### src/rtl/jtag_user_pkg.sv
// Shared constants and state types for user-JTAG data register blocks.
// Field positions are common to the capture word and the update word.
package jtag_user_pkg;

  localparam logic [7:0] USER_IR_BRIDGE = 8'h56;

  // Capture word layout
  localparam int unsigned RSP_VALID_BIT = 0;
  localparam int unsigned CMD_BUSY_BIT  = 1;
  localparam int unsigned PAYLOAD_LSB   = 2;

  // Update word layout
  localparam int unsigned RSP_ACK_BIT = 0;
  localparam int unsigned CMD_EN_BIT  = 1;

  typedef enum logic {
    CMD_EMPTY,
    CMD_PENDING
  } cmd_state_e;

  typedef enum logic {
    RSP_EMPTY,
    RSP_FULL
  } rsp_state_e;

endpackage

### src/rtl/jtag_strobe_sync.sv
// Two-flop synchroniser bank for the user-JTAG strobes plus a UDRCK
// rising-edge detector; all outputs are in the fabric clock domain.
module jtag_strobe_sync (
  input  logic clk,
  input  logic rst,
  input  logic udrck,
  input  logic udrcap,
  input  logic udrsh,
  input  logic udrupd,
  input  logic urstb,
  input  logic utdi,
  output logic udrcap_s,
  output logic udrsh_s,
  output logic udrupd_s,
  output logic urstb_s,
  output logic utdi_s,
  output logic udrck_rise
);

  logic [5:0] meta;
  logic [5:0] sync;
  logic       udrck_d;

  always_ff @(posedge clk or posedge rst) begin
    if (rst) begin
      meta    <= '0;
      sync    <= '0;
      udrck_d <= 1'b0;
    end else begin
      meta    <= {udrck, udrcap, udrsh, udrupd, urstb, utdi};
      sync    <= meta;
      udrck_d <= sync[5];
    end
  end

  assign udrcap_s   = sync[4];
  assign udrsh_s    = sync[3];
  assign udrupd_s   = sync[2];
  assign urstb_s    = sync[1];
  assign utdi_s     = sync[0];
  assign udrck_rise = sync[5] & ~udrck_d;

endmodule

### src/rtl/jtag_user_dr_bridge.sv
// User data register behind the debug core's user-JTAG port; turns DR
// updates into a valid/ready command stream and returns responses on capture.
module jtag_user_dr_bridge
  import jtag_user_pkg::*;
#(
  parameter logic [7:0]  IR_CODE = USER_IR_BRIDGE,
  parameter int unsigned DATA_W  = 32
) (
  input  logic              CLK,
  input  logic              RST,
  input  logic              UDRCK,
  input  logic              UDRCAP,
  input  logic              UDRSH,
  input  logic              UDRUPD,
  input  logic [7:0]        UIREG,
  input  logic              URSTB,
  input  logic              UTDI,
  output logic              UTDO,
  output logic              UTDODRV,
  output logic [DATA_W-1:0] CMD_DATA,
  output logic              CMD_VALID,
  input  logic              CMD_READY,
  input  logic [DATA_W-1:0] RSP_DATA,
  input  logic              RSP_VALID,
  output logic              RSP_READY,
  output logic              OVERRUN
);

  localparam int unsigned SR_W = DATA_W + 2;

  logic              udrcap_s, udrsh_s, udrupd_s, urstb_s, utdi_s, udrck_rise;
  logic [7:0]        uireg_q;
  logic [SR_W-1:0]   sr;
  logic [DATA_W-1:0] rsp_hold_data;
  logic              rsp_hold_valid;
  cmd_state_e        cmd_state;
  rsp_state_e        rsp_state;
  logic              sel, dr_act, do_update, cmd_en, rsp_ack;

  jtag_strobe_sync u_sync (
    .clk        (CLK),
    .rst        (RST),
    .udrck      (UDRCK),
    .udrcap     (UDRCAP),
    .udrsh      (UDRSH),
    .udrupd     (UDRUPD),
    .urstb      (URSTB),
    .utdi       (UTDI),
    .udrcap_s   (udrcap_s),
    .udrsh_s    (udrsh_s),
    .udrupd_s   (udrupd_s),
    .urstb_s    (urstb_s),
    .utdi_s     (utdi_s),
    .udrck_rise (udrck_rise)
  );

  // TAP reset masks every strobe, so update side effects share one gate
  assign sel            = (uireg_q == IR_CODE);
  assign dr_act         = udrck_rise && sel && urstb_s;
  assign do_update      = dr_act && !udrcap_s && !udrsh_s && udrupd_s;
  assign cmd_en         = do_update && sr[CMD_EN_BIT];
  assign rsp_ack        = do_update && sr[RSP_ACK_BIT];
  assign rsp_hold_valid = (rsp_state == RSP_FULL);

  always_ff @(posedge CLK or posedge RST) begin
    if (RST) begin
      uireg_q <= '0;
      UTDODRV <= 1'b0;
    end else begin
      uireg_q <= UIREG;
      UTDODRV <= sel;
    end
  end

  always_ff @(posedge CLK or posedge RST) begin
    if (RST) begin
      sr      <= '0;
      UTDO    <= 1'b0;
      OVERRUN <= 1'b0;
    end else if (!urstb_s) begin
      sr      <= '0;
      UTDO    <= 1'b0;
      OVERRUN <= 1'b0;
    end else if (dr_act) begin
      if (udrcap_s) begin
        sr   <= {rsp_hold_data, CMD_VALID, rsp_hold_valid};
        UTDO <= rsp_hold_valid;
      end else if (udrsh_s) begin
        sr   <= {utdi_s, sr[SR_W-1:1]};
        UTDO <= sr[1];
      end else if (cmd_en && cmd_state == CMD_PENDING) begin
        OVERRUN <= 1'b1;
      end
    end
  end

  always_ff @(posedge CLK or posedge RST) begin
    if (RST) begin
      cmd_state <= CMD_EMPTY;
      CMD_VALID <= 1'b0;
      CMD_DATA  <= '0;
    end else begin
      case (cmd_state)
        CMD_EMPTY: if (cmd_en) begin
          cmd_state <= CMD_PENDING;
          CMD_VALID <= 1'b1;
          CMD_DATA  <= sr[SR_W-1:PAYLOAD_LSB];
        end
        CMD_PENDING: if (CMD_READY) begin
          cmd_state <= CMD_EMPTY;
          CMD_VALID <= 1'b0;
        end
        default: cmd_state <= CMD_EMPTY;
      endcase
    end
  end

  // An ack arriving while full wins; the offered word waits for RSP_READY
  always_ff @(posedge CLK or posedge RST) begin
    if (RST) begin
      rsp_state     <= RSP_EMPTY;
      rsp_hold_data <= '0;
      RSP_READY     <= 1'b1;
    end else begin
      case (rsp_state)
        RSP_EMPTY: if (RSP_VALID) begin
          rsp_state     <= RSP_FULL;
          rsp_hold_data <= RSP_DATA;
          RSP_READY     <= 1'b0;
        end
        RSP_FULL: if (rsp_ack) begin
          rsp_state <= RSP_EMPTY;
          RSP_READY <= 1'b1;
        end
        default: rsp_state <= RSP_EMPTY;
      endcase
    end
  end

endmodule
### config.mk
export PLATFORM = ihp-sg13g2
export DESIGN_NAME = jtag_user_dr_bridge
export DESIGN_NICKNAME = d
export VERILOG_FILES = /design/src/rtl/jtag_user_pkg.sv /design/src/rtl/jtag_strobe_sync.sv /design/src/rtl/jtag_user_dr_bridge.sv
export SDC_FILE = /design/constraint.sdc
export NUM_CORES = 1
export LEC_CHECK = 0
export ABC_AREA = 1
export BUFFER_PORTS_ARGS = -buffer_cell sg13g2_buf_4
export CORE_MARGIN = 20
export CORE_UTILIZATION = 50
export DETAILED_ROUTE_END_ITERATION = 10
export PLACE_DENSITY = 0.79
export RECOVER_POWER = 25
export SKIP_LAST_GASP = 1
export SLEW_MARGIN = 30
export SYNTH_ARGS = -nofsm -noshare
export SYNTH_HDL_FRONTEND = slang
export SYNTH_HIERARCHICAL = 1
export SYNTH_SLANG_ARGS = --single-unit
### constraint.sdc
create_clock -name CLK -period 3 [get_ports CLK]
set_clock_uncertainty 0.1 [all_clocks]
set_input_delay 0.15 -clock CLK [delete_from_list [all_inputs] [get_ports CLK]]
set_output_delay 0.15 -clock CLK [all_outputs]
set_load 0.1 [all_outputs]
### ihp-sg13g2_excerpts/config.mk
# From ihp-sg13g2/config.mk (excerpt)
# A value set with ?= is a default, which the design's own settings replace.
export DONT_USE_CELLS += \
sg13g2_lgcp_1 \
sg13g2_sighold \
sg13g2_slgcp_1 \
sg13g2_dfrbp_2
export MIN_ROUTING_LAYER    ?= Metal2
export MAX_ROUTING_LAYER    ?= Metal5
### ihp-sg13g2_excerpts/tech.lef
# From ihp-sg13g2/lef/sg13g2_tech.lef (excerpt)
LAYER Metal1
  TYPE ROUTING ;
  DIRECTION HORIZONTAL ;
  PITCH 0.42 ;
  WIDTH 0.16 ;
END Metal1
LAYER Metal2
  TYPE ROUTING ;
  DIRECTION VERTICAL ;
  PITCH 0.48 ;
  WIDTH 0.20 ;
END Metal2
LAYER Metal3
  TYPE ROUTING ;
  DIRECTION HORIZONTAL ;
  PITCH 0.42 ;
  WIDTH 0.20 ;
END Metal3
LAYER Metal4
  TYPE ROUTING ;
  DIRECTION VERTICAL ;
  PITCH 0.48 ;
  WIDTH 0.20 ;
END Metal4
LAYER Metal5
  TYPE ROUTING ;
  DIRECTION HORIZONTAL ;
  PITCH 0.42 ;
  WIDTH 0.20 ;
END Metal5
# From ihp-sg13g2/lef/sg13g2_stdcell.lef (excerpt)
SITE CoreSite
  CLASS CORE ;
  SIZE 0.48 BY 3.78 ;
END CoreSite
### ihp-sg13g2_excerpts/setRC.tcl
# From ihp-sg13g2/setRC.tcl (excerpt)
# kohm/um and pF/um, for estimates until the routed wires are extracted.
set_layer_rc -layer Metal2 -resistance 2.53519E-03 -capacitance 1.69121E-04
set_layer_rc -layer Metal3 -resistance 1.54329E-03 -capacitance 1.82832E-04
set_layer_rc -layer Metal4 -resistance 6.31424E-04 -capacitance 1.66454E-04
set_layer_rc -layer Metal5 -resistance 6.84051E-04 -capacitance 8.57431E-05
set_wire_rc -signal -resistance 2.07259E-03 -capacitance 1.73072E-04
set_wire_rc -clock -resistance 2.48603E-03 -capacitance 1.44812E-04
### ihp-sg13g2_excerpts/cells.lib
/* Excerpt of the cell library that the flow read, with its values unchanged. It holds, for a
   selection of cell families, the type with the most instances after synthesis of the first run. It
   also covers part of the worst setup path after synthesis of the first run. Delay tables are given
   for some arcs of that path. Other cells, attributes and tables are omitted. */
/* ihp-sg13g2/lib/sg13g2_stdcell_typ_1p20V_25C.lib */
library (sg13g2_stdcell_typ_1p20V_25C) {
  delay_model : table_lookup;
  capacitive_load_unit (1,pf);
  leakage_power_unit : "1pW";
  time_unit : "1ns";
  voltage_unit : "1V";
  nom_temperature : 25;
  nom_voltage : 1.2;
  operating_conditions (sg13g2_stdcell_typ_1p20V_25C) {
    process : 1;
    temperature : 25;
    voltage : 1.2;
  }
  lu_table_template (TIMING_DELAY_7x7ds1) {
    variable_1 : input_net_transition;
    variable_2 : total_output_net_capacitance;
  }
  cell (sg13g2_buf_4) {
    area : 14.5152;
    pin (X) {
      direction : "output";
      function : "A";
      max_capacitance : 1.2;
      timing () {
        related_pin : "A";
        timing_sense : positive_unate;
        timing_type : combinational;
        cell_fall (TIMING_DELAY_7x7ds1) {
          index_1 ("0.0186, 0.0966, 0.174, 0.3294, 0.6408, 1.263, 2.5074");
          index_2 ("0.001, 0.0936, 0.156, 0.2592, 0.432, 0.72, 1.2");
          values ( \
            "0.0624446, 0.126646, 0.162059, 0.219971, 0.3164, 0.47678, 0.744084", \
            "0.0998451, 0.165055, 0.200625, 0.258456, 0.354944, 0.515315, 0.782426", \
            "0.124525, 0.191821, 0.227359, 0.285247, 0.381483, 0.541902, 0.809068", \
            "0.159644, 0.231784, 0.267445, 0.325087, 0.421314, 0.581694, 0.848629", \
            "0.206049, 0.287523, 0.324136, 0.381138, 0.476863, 0.636349, 0.903047", \
            "0.260422, 0.356317, 0.393672, 0.451581, 0.546171, 0.704788, 0.970741", \
            "0.316414, 0.433542, 0.476436, 0.536923, 0.632485, 0.792146, 1.05667" \
          );
        }
      }
    }
    pin (A) {
      direction : "input";
      capacitance : 0.00370215;
    }
  }
  cell (sg13g2_dfrbpq_1) {
    area : 48.9888;
    cell_leakage_power : 510.516;
    pin (Q) {
      direction : "output";
      function : "IQ";
      max_capacitance : 0.3;
      timing () {
        related_pin : "CLK";
        timing_sense : non_unate;
        timing_type : rising_edge;
        cell_rise (TIMING_DELAY_7x7ds1) {
          index_1 ("0.0186, 0.0966, 0.174, 0.3294, 0.6408, 1.263, 2.5074");
          index_2 ("0.001, 0.0234, 0.039, 0.0648, 0.108, 0.18, 0.3");
          values ( \
            "0.156312, 0.221556, 0.264872, 0.336742, 0.456284, 0.655461, 0.98727", \
            "0.193883, 0.259702, 0.303134, 0.374646, 0.494267, 0.693571, 1.02603", \
            "0.219552, 0.28525, 0.328671, 0.400172, 0.519756, 0.718981, 1.05283", \
            "0.258003, 0.323679, 0.367198, 0.438686, 0.558207, 0.75734, 1.0894", \
            "0.313349, 0.378983, 0.422406, 0.494019, 0.613563, 0.812697, 1.14462", \
            "0.389671, 0.455303, 0.498808, 0.570266, 0.689911, 0.889149, 1.22102", \
            "0.492522, 0.55849, 0.601935, 0.673454, 0.793027, 0.992345, 1.32417" \
          );
        }
      }
    }
    pin (CLK) {
      direction : "input";
      capacitance : 0.00276968;
    }
    pin (D) {
      direction : "input";
      capacitance : 0.00141962;
    }
    pin (RESET_B) {
      direction : "input";
      capacitance : 0.00508666;
    }
    ff (IQ,IQN) {
      clear : "RESET_B'";
      clocked_on : "CLK";
      next_state : "D";
    }
  }
  cell (sg13g2_nand2_1) {
    area : 7.2576;
    cell_leakage_power : 81.2456;
    pin (Y) {
      direction : "output";
      function : "!(A*B)";
      max_capacitance : 0.3;
    }
    pin (A) {
      direction : "input";
      capacitance : 0.00288593;
    }
    pin (B) {
      direction : "input";
      capacitance : 0.00297812;
    }
  }
  cell (sg13g2_nor2_1) {
    area : 7.2576;
    cell_leakage_power : 82.9235;
    pin (Y) {
      direction : "output";
      function : "!(A+B)";
      max_capacitance : 0.3;
    }
    pin (A) {
      direction : "input";
      capacitance : 0.00304068;
    }
    pin (B) {
      direction : "input";
      capacitance : 0.00291906;
    }
  }
  cell (sg13g2_nor3_2) {
    area : 16.3296;
    pin (Y) {
      direction : "output";
      function : "!(A+B+C)";
      max_capacitance : 0.6;
      timing () {
        related_pin : "B";
        timing_sense : negative_unate;
        timing_type : combinational;
        cell_rise (TIMING_DELAY_7x7ds1) {
          index_1 ("0.0186, 0.0966, 0.174, 0.3294, 0.6408, 1.263, 2.5074");
          index_2 ("0.001, 0.0468, 0.078, 0.1296, 0.216, 0.36, 0.6");
          values ( \
            "0.0646975, 0.269395, 0.406645, 0.633352, 1.01275, 1.64505, 2.69874", \
            "0.0892436, 0.298488, 0.43628, 0.663492, 1.04352, 1.67575, 2.72967", \
            "0.103805, 0.324675, 0.46273, 0.689967, 1.07028, 1.70316, 2.75697", \
            "0.121817, 0.374676, 0.516109, 0.744561, 1.12484, 1.75806, 2.81241", \
            "0.144463, 0.459076, 0.61494, 0.853322, 1.23753, 1.87139, 2.92623", \
            "0.178861, 0.584793, 0.771326, 1.04058, 1.44919, 2.09473, 3.1501", \
            "0.233236, 0.762208, 1.00207, 1.33103, 1.8054, 2.50736, 3.5984" \
          );
        }
      }
    }
    pin (A) {
      direction : "input";
      capacitance : 0.00575969;
    }
    pin (B) {
      direction : "input";
      capacitance : 0.0057518;
    }
    pin (C) {
      direction : "input";
      capacitance : 0.00557185;
    }
  }
}
# After elaboration in Yosys (flattened, before gate mapping)
# Cells that the tools add are included.
[classes]
n_mux = 25
bitwise_logic = 4
reduce_logical = 16
n_eq_ne = 10
[ops]
columns = ["cell", "count"]
rows = [
  ["two-way mux 34 bit", 4],
  ["two-way mux 1 bit", 17],
  ["inequality test 2 bit, second input constant", 7],
  ["AND reduction 2 bit", 5],
  ["equality test 8 x 7 -> 1 bit, second input constant", 1],
  ["logical AND 1 bit", 8],
  ["case mux 1 bit (2 select lines)", 4],
  ["AND reduction 4 bit", 1],
  ["inequality test 3 x 1 -> 1 bit, second input constant", 1],
  ["NOT 1 bit", 3],
  ["logical NOT 1 bit", 2],
  ["inequality test 2 x 1 -> 1 bit, second input constant", 1],
  ["AND 1 bit", 1],
]
[totals]
reg_bits = 126
output_inout_bits = 37
inputBits = 50
word_cells = 69

# Longest topological paths before layout
# Gate-level depths: netlist of the first run.
[logic_depth]
ltp_word = 14
ltp_mapped = 11
ltp_nobuf = 8

# Modules after synthesis
# Netlist of the first run, hierarchy kept.
[by_module_without_submodules]
columns = ["module", "area_each_um2", "cells_per_inst", "seq_area_each_um2", "instances"]
rows = [
  ["jtag_user_dr_bridge", 9082.9, 510, 5486.7, 1],
  ["jtag_strobe_sync", 660.4, 16, 636.9, 1],
]

# Worst setup path before layout of the first run
# OpenSTA, ideal clock, no wires.
[synth_timing]
path_type = "flip-flop to flip-flop"
startpoint = "register u_sync.sync[1]"
endpoint = "register CMD_DATA[0]"
setup_ns = 0.119
synth_period_minus_slack_ns = 1.261
arrival_time_ns = 1.041
n_path_buf = 3
path_slack_ns = 1.739
path_stages_with_launch = 12
t_required_ns = 2.781
cell_sequence = "dfrbpq_1 buf_16 inv_8 nor2_2 nand2b_2 buf_4 nor2b_2 inv_2 nor3_2 buf_8 nand3_1 nand2_1"
[synth_via]
elab_chain_len = 6
[synth_rtl]
columns = ["item", "line_no", "source"]
rows = [
  ["start: declaration", "jtag_strobe_sync.sv:21", "logic [5:0] sync;"],
  ["start signal: assignment", "jtag_strobe_sync.sv:31", "sync <= meta;"],
  ["logical AND 1 bit", "jtag_user_dr_bridge.sv:59", "assign dr_act = udrck_rise && sel && urstb_s;"],
  ["logical AND 1 bit (3 in series)", "jtag_user_dr_bridge.sv:60", "assign do_update = dr_act && !udrcap_s && !udrsh_s && udrupd_s;"],
  ["logical AND 1 bit", "jtag_user_dr_bridge.sv:61", "assign cmd_en = do_update && sr[CMD_EN_BIT];"],
  ["AND reduction 2 bit (no source line)", "-", ""],
  ["end signal: assignment", "jtag_user_dr_bridge.sv:107", "CMD_DATA <= sr[SR_W-1:PAYLOAD_LSB];"],
  ["end: declaration", "jtag_user_dr_bridge.sv:20", "output logic [DATA_W-1:0] CMD_DATA,"],
]
# Every way passes these cells.
# A chain may end at the register's enable or synchronous reset.

# Worst setup path in the final report of the first run
[layout_timing]
startpoint = "register uireg_q[4]"
endpoint = "register CMD_DATA[20]"
[layout_via]
elab_chain_len = 8
[layout_rtl]
columns = ["item", "line_no", "source"]
rows = [
  ["start: declaration", "jtag_user_dr_bridge.sv:32", "logic [7:0] uireg_q;"],
  ["start signal: assignment", "jtag_user_dr_bridge.sv:67", "uireg_q <= '0;"],
  ["start signal: assignment", "jtag_user_dr_bridge.sv:70", "uireg_q <= UIREG;"],
  ["equality test 8 x 7 -> 1 bit", "jtag_user_dr_bridge.sv:58", "assign sel = (uireg_q == IR_CODE);"],
  ["logical AND 1 bit (2 in series)", "jtag_user_dr_bridge.sv:59", ""],
  ["logical AND 1 bit (3 in series)", "jtag_user_dr_bridge.sv:60", ""],
  ["logical AND 1 bit", "jtag_user_dr_bridge.sv:61", ""],
  ["AND reduction 2 bit (no source line)", "-", ""],
]
# Every way passes these cells.

# Cells and area after synthesis of the first run, for the excerpt's cell types
[synth_cells_by_type]
columns = ["lib_cell", "count", "area_um2"]
rows = [
  ["nand2_1", 140, 1016.1],
  ["dfrbpq_1", 125, 6123.6],
  ["nor2_1", 42, 304.8],
  ["buf_4", 4, 58.1],
  ["nor3_2", 2, 32.7],
  ["types not in the excerpt (17)", 213, 2208.1],
  ["total", 526, 9743.3],
]

# Slew, load and delay along the worst setup path after synthesis of the first run
# OpenSTA, ideal clock, no wires.
[synth_path_start]
path_type = "flip-flop to flip-flop"
launch_clk_at_ns = 0.0000
[synth_path_arcs]
columns = ["lib_cell", "pins", "edges", "input_slew_ns", "output_load_pF", "arc_delay_ns"]
rows = [
  ["dfrbpq_1", "CLK -> Q", "rise -> rise", 0.0000, 0.0173, 0.1948],
  ["buf_16", "A -> X", "rise -> rise", 0.0798, 0.0422, 0.0938],
  ["inv_8", "A -> Y", "rise -> fall", 0.0272, 0.0115, 0.0210],
  ["nor2_2", "B -> Y", "fall -> rise", 0.0124, 0.0057, 0.0436],
  ["nand2b_2", "B -> Y", "rise -> fall", 0.0423, 0.0036, 0.0399],
  ["buf_4", "A -> X", "fall -> fall", 0.0284, 0.0270, 0.0852],
  ["nor2b_2", "A -> Y", "fall -> rise", 0.0356, 0.0151, 0.0782],
  ["inv_2", "A -> Y", "rise -> fall", 0.0819, 0.0058, 0.0391],
  ["nor3_2", "B -> Y", "fall -> rise", 0.0260, 0.0320, 0.2057],
  ["buf_8", "A -> X", "rise -> rise", 0.2344, 0.0292, 0.1439],
  ["nand3_1", "A -> Y", "rise -> fall", 0.0378, 0.0028, 0.0616],
  ["nand2_1", "A -> Y", "fall -> rise", 0.0574, 0.0014, 0.0345],
]
[synth_capture]
arrival_time_ns = 1.0413
t_required_ns = 2.7806
path_slack_ns = 1.7393

==> results of run 1 <==
## sequential cells by signal (all words and copies together) (netlist names)
signal          cells
u_sync/meta         6
sr                 33
RSP_READY           1
rsp_hold_data      32
uireg_q             8
UTDO                1
u_sync/sync         6
CMD_DATA           32
UTDODRV             1
u_sync/udrck_d      1
CMD_VALID           1
OVERRUN             1
rsp_hold_valid      1
cmd_state           1
## routing by layer
| layer | vias to the layer above | wire (um) | share of wire, % | track usage [%] |
|---|---|---|---|---|
| Metal5 | - | 0 | 0 | 0 |
| Metal4 | 0 | 615 | 3.2 | 0.0284 |
| Metal3 | 111 | 7970 | 42 | 12.1 |
| Metal2 | 2006 | 10600 | 55 | 22.4 |
| Metal1 | 2268 | - | - | - |
## cells by family after synthesis
logic type | count (synthesis)
AO/OA/AOI/OAI | 42
buffers and inverters | 71
flip-flops | 125
multiplexers | 28
AND/OR/NAND/NOR | 260
## worst max-delay path, stage by stage (launching register included)
cell	delay [ns]
dfrbpq_1	0.17
nand2_1	0.08
inv_1	0.05
nand2_1	0.08
nor3_2	0.22
nand4_1	0.43
buf_1	0.22
buf_1	0.16
nand2_1	0.06
nand2_1	0.06
## worst paths after layout
kind / cells past startpoint / to / startpoint / slack [ns]
setup / recovery: 9 / CMD_DATA[20] / uireg_q[4] / 1.26
hold / removal: 0 / u_sync/sync[2] / u_sync/meta[2] / 0.09
setup reg to reg: 9 / CMD_DATA[20] / uireg_q[4] / 1.26
hold reg to reg: 0 / u_sync/sync[2] / u_sync/meta[2] / 0.09
max in group asynchronous: 6 / CMD_DATA[14] / RST / 1.45
min in group asynchronous: 3 / u_sync/sync[5] / RST / 0.54
## area by class of cell
type	count	share of cell area [%]
inverter	33	1.47
multi-input combinational	330	22.6
clock buffer	49	11.3
sequential	125	46.0
timing repair buffer	201	18.5
clock inverter	3	0.123
## metrics by stage
stage	std cells	util (%)	hold slack, ns	setup WS, ns
finish	741	70.3	0.0883	1.26
floorplan	526	-	0.0822	0.620
global route	741	70.3	0.0929	1.06
CTS	741	70.7	0.0898	1.24
global placement	639	58.3	0.0839	1.39
detailed placement	639	58.3	0.0842	1.30
## synthesized netlist by cell type (all sizes together)
| master | number |
|---|---|
| nor3 | 2 |
| o21ai | 3 |
| nor2b | 2 |
| a21oi | 39 |
| nand2 | 140 |
| nand3 | 33 |
| nor2 | 44 |
| inv | 33 |
| nand2b | 2 |
| mux2 | 28 |
| nand4 | 37 |
| buf | 38 |
| dfrbpq | 125 |
## report_power, final
| group | internal, mW | switching (mW) |
|---|---|---|
| registers | 2.31 | 0.0177 |
| clock network | 1.58 | 0.610 |
| logic | 0.108 | 0.0873 |
| total | 4.00 | 0.715 |
==> metrics.log, run 1 <==
INFO  metric result_of_the_run = finished, violations left
INFO  metric violations = max-fanout violations
INFO  metric area.sequential = 6120 um^2
INFO  metric drv.max_cap_violation_count = 0
INFO  metric finalNetCount = 790
INFO  metric fillers = 786
INFO  metric hold_viol = 0
INFO  metric crit_type = reg2reg
INFO  metric ctsRootBufferMaster = buf_8
INFO  metric clk_transition_reported_paths = 0.02 ns
INFO  metric largest_net_degree_at_the_start_of_global_routing = 17
INFO  metric cts_tree = built
INFO  metric initial_core_util = 51.4%
INFO  metric ys_top_cells_by_area = dfrbpq_1 63%, nand2_1 10%, mux2_1 5.2%
INFO  metric syn_avg_cell_area = 18.5 um^2
INFO  metric synth-seq-area-share = 62.8%
INFO  metric syn2layout_area_growth = 36.6%
INFO  metric antenna_violations_before_repair = 0
INFO  metric synth.mux.area_fraction = 5.21%
INFO  metric footprint_of_the_multi_input_gates = 3010 um^2
INFO  metric pin_count = 87
INFO  metric post-dp-hpwl = 13500 um
INFO  metric cts_repair_resize_count = 0
INFO  metric place.port_buffers = 86
INFO  metric required = 3.14 ns
INFO  metric antenna_cells_inserted = 0
INFO  metric fp-row-count = 36
INFO  metric core-area = 18900 um^2
INFO  metric buffer_levels_on_the_longest_clock_path = 3
INFO  metric synth_area = 9740 um^2
INFO  metric hold_buffer_count_at_cts = 50
INFO  metric route.detailed.vias_per_inst = 5.92
INFO  metric total_wirelength_of_the_detailed_routed_design = 19200 um
INFO  metric vdd_drop_max = 0.00422 V
INFO  metric place_area = 11100 um^2
INFO  metric tightestPinTransition = 0.437 ns
INFO  metric maxSlewHeadroom = 82.6%
INFO  metric total_leakage_power = 481 nW
INFO  metric post_synth_xor_area_fraction = 0%
INFO  metric via_count = 4385
INFO  metric die_y = 180 um
INFO  metric drt_iter0_drc = 178
INFO  metric global_route.overflow_total = 0
INFO  metric tapCellCount = 0
INFO  metric finalWeightedCongestion = 0.515
INFO  metric maxSlewViolCount = 0
INFO  metric grt_setup_unrepaired = no
INFO  metric post-route-min-period = 1.74 ns
INFO  metric max_freq = 0.574 GHz
INFO  metric route.antenna.remaining_nets = 0
INFO  metric totalNegativeSetupSlack = 0 ns
INFO  metric crit_path_end_kind = flip-flop
INFO  metric power.total = 4.71 mW
INFO  metric fanout_violations = 1
INFO  metric die_w = 180 um
INFO  metric drive_above_1_share = 15.9%
INFO  metric post_cts_setup_bufs = 0
INFO  metric pwr_density_cell = 354 nW/um^2
INFO  metric crit_fanout = 8
INFO  metric cts_buffers = 49
INFO  metric avgRoutedWirePerCell = 25.9 um
INFO  metric syn-instance-count = 526
INFO  metric yosys.area.top_type_share = 62.8%
INFO  metric synth_comb_area_leader = simple AND/OR/NAND/NOR gates
INFO  metric ys_warnings = 4
INFO  metric period_share = 58.1%
INFO  metric ys_seq_elements = 125
INFO  metric drt_pre_antenna_iters = 4
INFO  metric worst_skew_pair.late_latency = 0.36 ns
INFO  metric setup_viol_count_final = 0
INFO  metric cts_htree_levels = 5
INFO  metric synth_cell_types = 22
INFO  metric synthDominantAreaCellType = dfrbpq_1
INFO  metric final_cell_area = 13300 um^2
INFO  metric numClockSinks = 125
INFO  metric worstSetupStartpointType = flip-flop
INFO  metric hold_path_class = reg2reg
INFO  metric mostFrequentLayoutCell = nand2_1
INFO  metric share_of_synthesized_cell_area_in_and_or_nand_and_nor_gates = 21.8%
INFO  metric grt_first_pass_wirelength = 30500 um
INFO  metric synthesis.nets = 576
INFO  metric arrival_time_at_the_worst_endpoint = 1.88 ns
INFO  metric fp.dieArea = 32300 um^2
INFO  metric vias_in_the_first_global_route = 4557
INFO  metric layout_common_cells = 140 x nand2_1, 125 x dfrbpq_1, 76 x buf_1, 60 x buf_4, 50 x dlygate4sd3_1
INFO  metric synth_compound_area_share = 3.91%
INFO  metric grtUsageTotal = 8.35%
INFO  metric detail_route.drc_violations = 0
Power figures use the tool's default switching activity.
==> run 2: changes to the inputs <==
PLACE_DENSITY = 0.82   (was 0.79)
clock period = 1.6 ns   (was 3 ns; I/O delays follow)
==> metrics.log, run 2 (synthesis results as in run 1) <==
INFO  metric hold_depth = 0
INFO  metric post-route-min-period = 1.51 ns
INFO  metric crit_fanout = 8
INFO  metric worstSetupStartpointType = flip-flop
INFO  metric cts_htree_levels = 5
INFO  metric ctsRootBufferMaster = buf_8
INFO  metric totalNegativeSetupSlack = 0 ns
INFO  metric vias_in_the_first_global_route = 4664
INFO  metric grt_setup_unrepaired = no
INFO  metric detail_route.drc_violations = 0
INFO  metric timing.critical_path.cells = inv_8 -> nor2_2 -> nand2b_2 -> nor2b_2 -> inv_2 -> nor3_2 -> buf_1 -> buf_1 -> nand3_1 -> nand2_1
INFO  metric biggestRegsByFlops = sr (33), CMD_DATA (32), rsp_hold_data (32)
INFO  metric antenna_violations_before_repair = 0
INFO  metric via_count = 4438
INFO  metric crit_type = reg2reg
INFO  metric buffer_levels_on_the_longest_clock_path = 3
INFO  metric largest_reg_flops = 33
INFO  metric route.detailed.vias_per_inst = 5.94
INFO  metric worst_skew_pair.late_latency = 0.36 ns
INFO  metric critical_path.most_common_cell = buf_1
INFO  metric gr-usage-metal2 = 22.8%
INFO  metric netSwitchingFraction = 15.4%
INFO  metric syn2layout_area_growth = 38.0%
INFO  metric crit_path_max_incr_delay = 0.23 ns
INFO  metric grt.metal4_usage = 0.114%
INFO  metric cts_buffers = 49
INFO  metric preCtsSetupSlack = 0.147 ns
INFO  metric die_w = 180 um
INFO  metric grt_first_pass_wirelength = 31200 um
INFO  metric required = 1.74 ns
INFO  metric timing.critical_path.slowest_stage_cell = dfrbpq_1
INFO  metric period_share = 94.2%
INFO  metric maxSlewHeadroom = 85.3%
INFO  metric finalWeightedCongestion = 0.521
INFO  metric crit_path_end_kind = flip-flop
INFO  metric violations = max-fanout violations
INFO  metric cts_tree = built
INFO  metric grt.busiest_layer = Metal2
INFO  metric numClockSinks = 125
INFO  metric fp-row-count = 36
INFO  metric clock_power_share = 46.6%
INFO  metric maxSlewViolCount = 0
INFO  metric internal_dissipation = 7.50 mW
INFO  metric core-area = 18900 um^2
INFO  metric route.antenna.remaining_nets = 0
INFO  metric max_freq = 0.664 GHz
INFO  metric groute.layer.metal3.usage = 12.6%
INFO  metric power.switching = 1.37 mW
INFO  metric result_of_the_run = finished, violations left
INFO  metric finalNetCount = 796
INFO  metric place.port_buffers = 86
INFO  metric antenna_cells_inserted = 0
INFO  metric hold_viol = 0
INFO  metric largest_net_degree_at_the_start_of_global_routing = 17
INFO  metric final_worst_path_setup_slack = 0.0930 ns
INFO  metric fanout_violations = 1
INFO  metric post-dp-hpwl = 13900 um
INFO  metric power.total = 8.86 mW
INFO  metric grtUsageTotal = 8.58%
INFO  metric drt_pre_antenna_iters = 4
INFO  metric pin_count = 87
INFO  metric setup_viol_count_final = 0
INFO  metric vdd_drop_max = 0.00855 V
INFO  metric global_route.overflow_total = 0
INFO  metric registers.top_by_ff_count = sr
INFO  metric depth_of_the_worst_register_to_register_path = 10
INFO  metric avgRoutedWirePerCell = 26.4 um
INFO  metric combinationalPowerShare = 4.2%
INFO  metric die_y = 180 um
INFO  metric initial_core_util = 51.4%
INFO  metric mostFrequentLayoutCell = nand2_1
INFO  metric clk_transition_reported_paths = 0.03 ns
INFO  metric total_leakage_power = 481 nW
INFO  metric total_wirelength_of_the_detailed_routed_design = 19700 um
INFO  metric drv.max_cap_violation_count = 0
INFO  metric drive_above_1_share = 17.7%
INFO  metric layout_common_cells = 140 x nand2_1, 125 x dfrbpq_1, 72 x buf_4, 69 x buf_1, 49 x dlygate4sd3_1
INFO  metric tightestPinTransition = 0.369 ns
INFO  metric drt_iter0_drc = 262
INFO  metric pwr_density_cell = 659 nW/um^2
INFO  metric hold_path_class = reg2reg
INFO  metric fp.dieArea = 32300 um^2
INFO  metric tapCellCount = 0
INFO  metric seq_power_share = 49.3%
INFO  metric arrival_time_at_the_worst_endpoint = 1.65 ns
INFO  metric fillers = 752
[run 2: worst paths after layout]
path / from / to / slack, ns
max: u_sync/sync[1] / CMD_DATA[9] / 0.09
min: u_sync/meta[1] / u_sync/sync[1] / 0.09
max reg2reg: u_sync/sync[1] / CMD_DATA[9] / 0.09
min reg2reg: u_sync/meta[1] / u_sync/sync[1] / 0.09
max in group asynchronous: RST / sr[13] / 0.25
min in group asynchronous: RST / u_sync/sync[1] / 0.48
[run 2: repair_timing]
item	CTS	global route
setup buffers	0	1
setup endpoints to repair	0	1
endpoints found under the hold margin	58	0
resized for setup	0	0
hold buffers	49	0
[run 2: cell type report]
class / instances / area, um^2 / area share (%)
clock inverter: 3 / 16.3 / 0.121
multi-input combinational: 330 / 3010 / 22.4
timing repair buffer: 207 / 2600 / 19.3
sequential: 125 / 6120 / 45.5
clock buffer: 49 / 1500 / 11.2
inverter: 33 / 196 / 1.46
[run 2: per-layer routing]
layer,wire length [um],vias to the layer above
Metal1,-,2293
Metal2,10900,2018
Metal3,8170,127
Metal4,703,0
Metal5,0,-
[run 2: critical path, delay by kind of cell (launching register included)]
kind / cells / cell delay [ns]
buffers and inverters: 4 / 0.50
flip-flops: 1 / 0.23
AND/OR/NAND/NOR: 6 / 0.57
[run 2: power by group through the flow]
| stage | Combinational, mW | Sequential [mW] | Clock (mW) |
|---|---|---|---|
| global placement | 0.285 | 4.39 | 0 |
| detailed placement | 0.297 | 4.39 | 0 |
| global route | 0.403 | 4.37 | 4.32 |
| finish | 0.371 | 4.36 | 4.13 |
| floorplan | 0.168 | 4.39 | 0 |
| CTS | 0.375 | 4.37 | 4.14 |
[run 2: stage by stage]
stage | cell area, um^2 | utilization (%) | std cells | hold WS (ns)
CTS | 13400 | 70.9 | 746 | 0.0602
detailed placement | 11100 | 58.7 | 645 | 0.0720
global placement | 11100 | 58.7 | 645 | 0.0719
global route | 13400 | 71.0 | 747 | 0.0918
finish | 13400 | 71.0 | 747 | 0.0905
floorplan | 9750 | - | 526 | 0.0122
==> run 3: changes to the inputs <==
clock period = 1.2 ns   (was 1.6 ns; I/O delays follow)
==> metrics.log, run 3 (synthesis results as in run 1) <==
INFO  metric grt_first_pass_wirelength = 33800 um
INFO  metric total_wirelength_of_the_detailed_routed_design = 23000 um
INFO  metric final_worst_path_setup_slack = -0.114 ns
INFO  metric grt_setup_unrepaired = yes
INFO  metric period_share = 109%
INFO  metric fanout_violations = 1
INFO  metric avgRoutedWirePerCell = 29.1 um
INFO  metric route.antenna.remaining_nets = 0
INFO  metric initial_core_util = 51.4%
INFO  metric registers.top_by_ff_count = sr
INFO  metric power.total = 12.0 mW
INFO  metric largest_net_degree_at_the_start_of_global_routing = 17
INFO  metric maxSlewViolCount = 0
INFO  metric routedLengthmetal2 = 12600 um
INFO  metric post-route-min-period = 1.31 ns
INFO  metric required = 1.34 ns
INFO  metric layout_common_cells = 124 x dfrbpq_1, 86 x nand2_1, 79 x buf_1, 78 x buf_4, 54 x nand2_2
INFO  metric grtUsageTotal = 9.44%
INFO  metric violations = max-fanout violations, negative setup slack
INFO  metric combinationalPowerShare = 4.8%
INFO  metric fillers = 661
INFO  metric drt_iter0_drc = 257
INFO  metric hold_depth = 0
INFO  metric fp-row-count = 36
INFO  metric antenna_cells_inserted = 0
INFO  metric core-area = 18900 um^2
INFO  metric cts_tree = built
INFO  metric netSwitchingFraction = 16.1%
INFO  metric setup_viol_count_final = 99
INFO  metric cts_buffers = 49
INFO  metric crit_fanout = 7
INFO  metric depth_of_the_worst_register_to_register_path = 9
INFO  metric place_area = 11400 um^2
INFO  metric crit_type = reg2reg
INFO  metric die_w = 180 um
INFO  metric finalWeightedCongestion = 0.519
INFO  metric pwr_density_cell = 824 nW/um^2
INFO  metric tapCellCount = 0
INFO  metric internal_dissipation = 10.1 mW
INFO  metric total_leakage_power = 442 nW
INFO  metric fp.dieArea = 32300 um^2
INFO  metric ctsRootBufferMaster = buf_8
INFO  metric worst_skew_pair.late_latency = 0.37 ns
INFO  metric clk_transition_reported_paths = 0.02 ns
INFO  metric biggestRegsByFlops = sr (33), CMD_DATA (32), rsp_hold_data (32)
INFO  metric seq_power_share = 48.6%
INFO  metric max_freq = 0.761 GHz
INFO  metric antenna_violations_before_repair = 0
INFO  metric numClockSinks = 125
INFO  metric crit_path_end_kind = flip-flop
INFO  metric vias_in_the_first_global_route = 4768
INFO  metric via_count = 4792
INFO  metric detail_route.drc_violations = 0
INFO  metric totalNegativeSetupSlack = -6.90 ns
INFO  metric cts_htree_levels = 5
INFO  metric worstSetupStartpointType = flip-flop
INFO  metric drive_above_1_share = 28.7%
INFO  metric die_y = 180 um
INFO  metric tightestPinTransition = 0.240 ns
INFO  metric buffer_levels_on_the_longest_clock_path = 3
INFO  metric post-dp-hpwl = 14200 um
INFO  metric footprint_of_the_multi_input_gates = 3230 um^2
INFO  metric drv.max_cap_violation_count = 0
INFO  metric mostFrequentLayoutCell = dfrbpq_1
INFO  metric drt_pre_antenna_iters = 4
INFO  metric clock_power_share = 46.6%
INFO  metric hold_path_class = reg2reg
INFO  metric area.sequential = 6130 um^2
INFO  metric metal4_wirelength = 1240 um
INFO  metric vdd_drop_max = 0.00874 V
INFO  metric result_of_the_run = finished, violations left
INFO  metric maxSlewHeadroom = 90.4%
INFO  metric arrival_time_at_the_worst_endpoint = 1.45 ns
INFO  metric finalNetCount = 838
INFO  metric power.switching = 1.93 mW
INFO  metric hold_viol = 0
INFO  metric route.detailed.vias_per_inst = 6.07
INFO  metric largest_reg_flops = 33
INFO  metric place.port_buffers = 86
INFO  metric routed-wl-metal3 = 9120 um
INFO  metric final_cell_area = 14500 um^2
INFO  metric global_route.overflow_total = 0
INFO  metric pin_count = 87
INFO  metric syn2layout_area_growth = 49.2%
==> run 3: cell count changes in the layout (fill, tap and decap cells not counted), sizes merged <==
cell / delta
buf: +43
==> run 3: cell type report <==
| class | instances | area share, % |
|---|---|---|
| inverter | 33 | 1.37 |
| clock inverter | 3 | 0.112 |
| sequential | 125 | 42.1 |
| timing repair buffer | 249 | 23.7 |
| multi-input combinational | 330 | 22.2 |
| clock buffer | 50 | 10.4 |
==> run 3: timing repair <==
| item | 4_1_cts | 5_1_grt |
|---|---|---|
| endpoints found under the hold margin | 77 | 0 |
| pin swaps | 8 | 8 |
| resized for setup | 25 | 75 |
| hold buffers | 49 | 0 |
| setup buffers | 28 | 6 |
| endpoints found under the setup margin | 61 | 74 |
==> run 3: per-stage QoR <==
stage | hold slack [ns] | util [%] | worst slack, ns | instances
after detailed placement | 0.0519 | 60.3 | -0.0902 | 662
after global routing | 0.0884 | 76.7 | -0.204 | 790
after global placement | 0.0518 | 60.3 | -0.0126 | 661
after CTS | 0.0402 | 74.7 | -0.0253 | 792
after floorplan | -0.00777 | - | -0.0172 | 526
final | 0.0905 | 76.7 | -0.114 | 790
==> run 3: power by group through the flow <==
stage / logic, mW / registers, mW / clock network (mW)
3_5_place_dp: 0.420 / 5.86 / 0
6_report: 0.575 / 5.83 / 5.58
4_1_cts: 0.547 / 5.83 / 5.57
2_1_floorplan: 0.225 / 5.85 / 0
5_1_grt: 0.617 / 5.84 / 5.82
3_3_place_gp: 0.403 / 5.86 / 0
==> run 3: final timing paths <==
check,start,slack (ns),endpoint
max,u_sync/sync[5],-0.11,sr[3]
min,u_sync/meta[2],0.09,u_sync/sync[2]
max reg2reg,u_sync/sync[5],-0.11,sr[3]
min reg2reg,u_sync/meta[2],0.09,u_sync/sync[2]
max in group asynchronous,RST,-0.09,rsp_hold_data[12]
min in group asynchronous,RST,0.43,u_sync/sync[0]
==> run 3: critical path, stage by stage (launching register included) <==
cell	delay, ns
dfrbpq_1	0.20
inv_2	0.05
nor2_2	0.07
inv_1	0.06
nor3_2	0.16
buf_2	0.15
buf_8	0.09
buf_1	0.10
nand4_1	0.15
nand2_2	0.06
==> run 3: metal layers <==
layer | track usage, % | share of wire, % | up-vias
Metal5 | 0.0223 | 0.10 | -
Metal4 | 0.824 | 5.4 | 4
Metal3 | 13.6 | 40 | 203
Metal2 | 24.7 | 55 | 2209
Metal1 | - | - | 2376
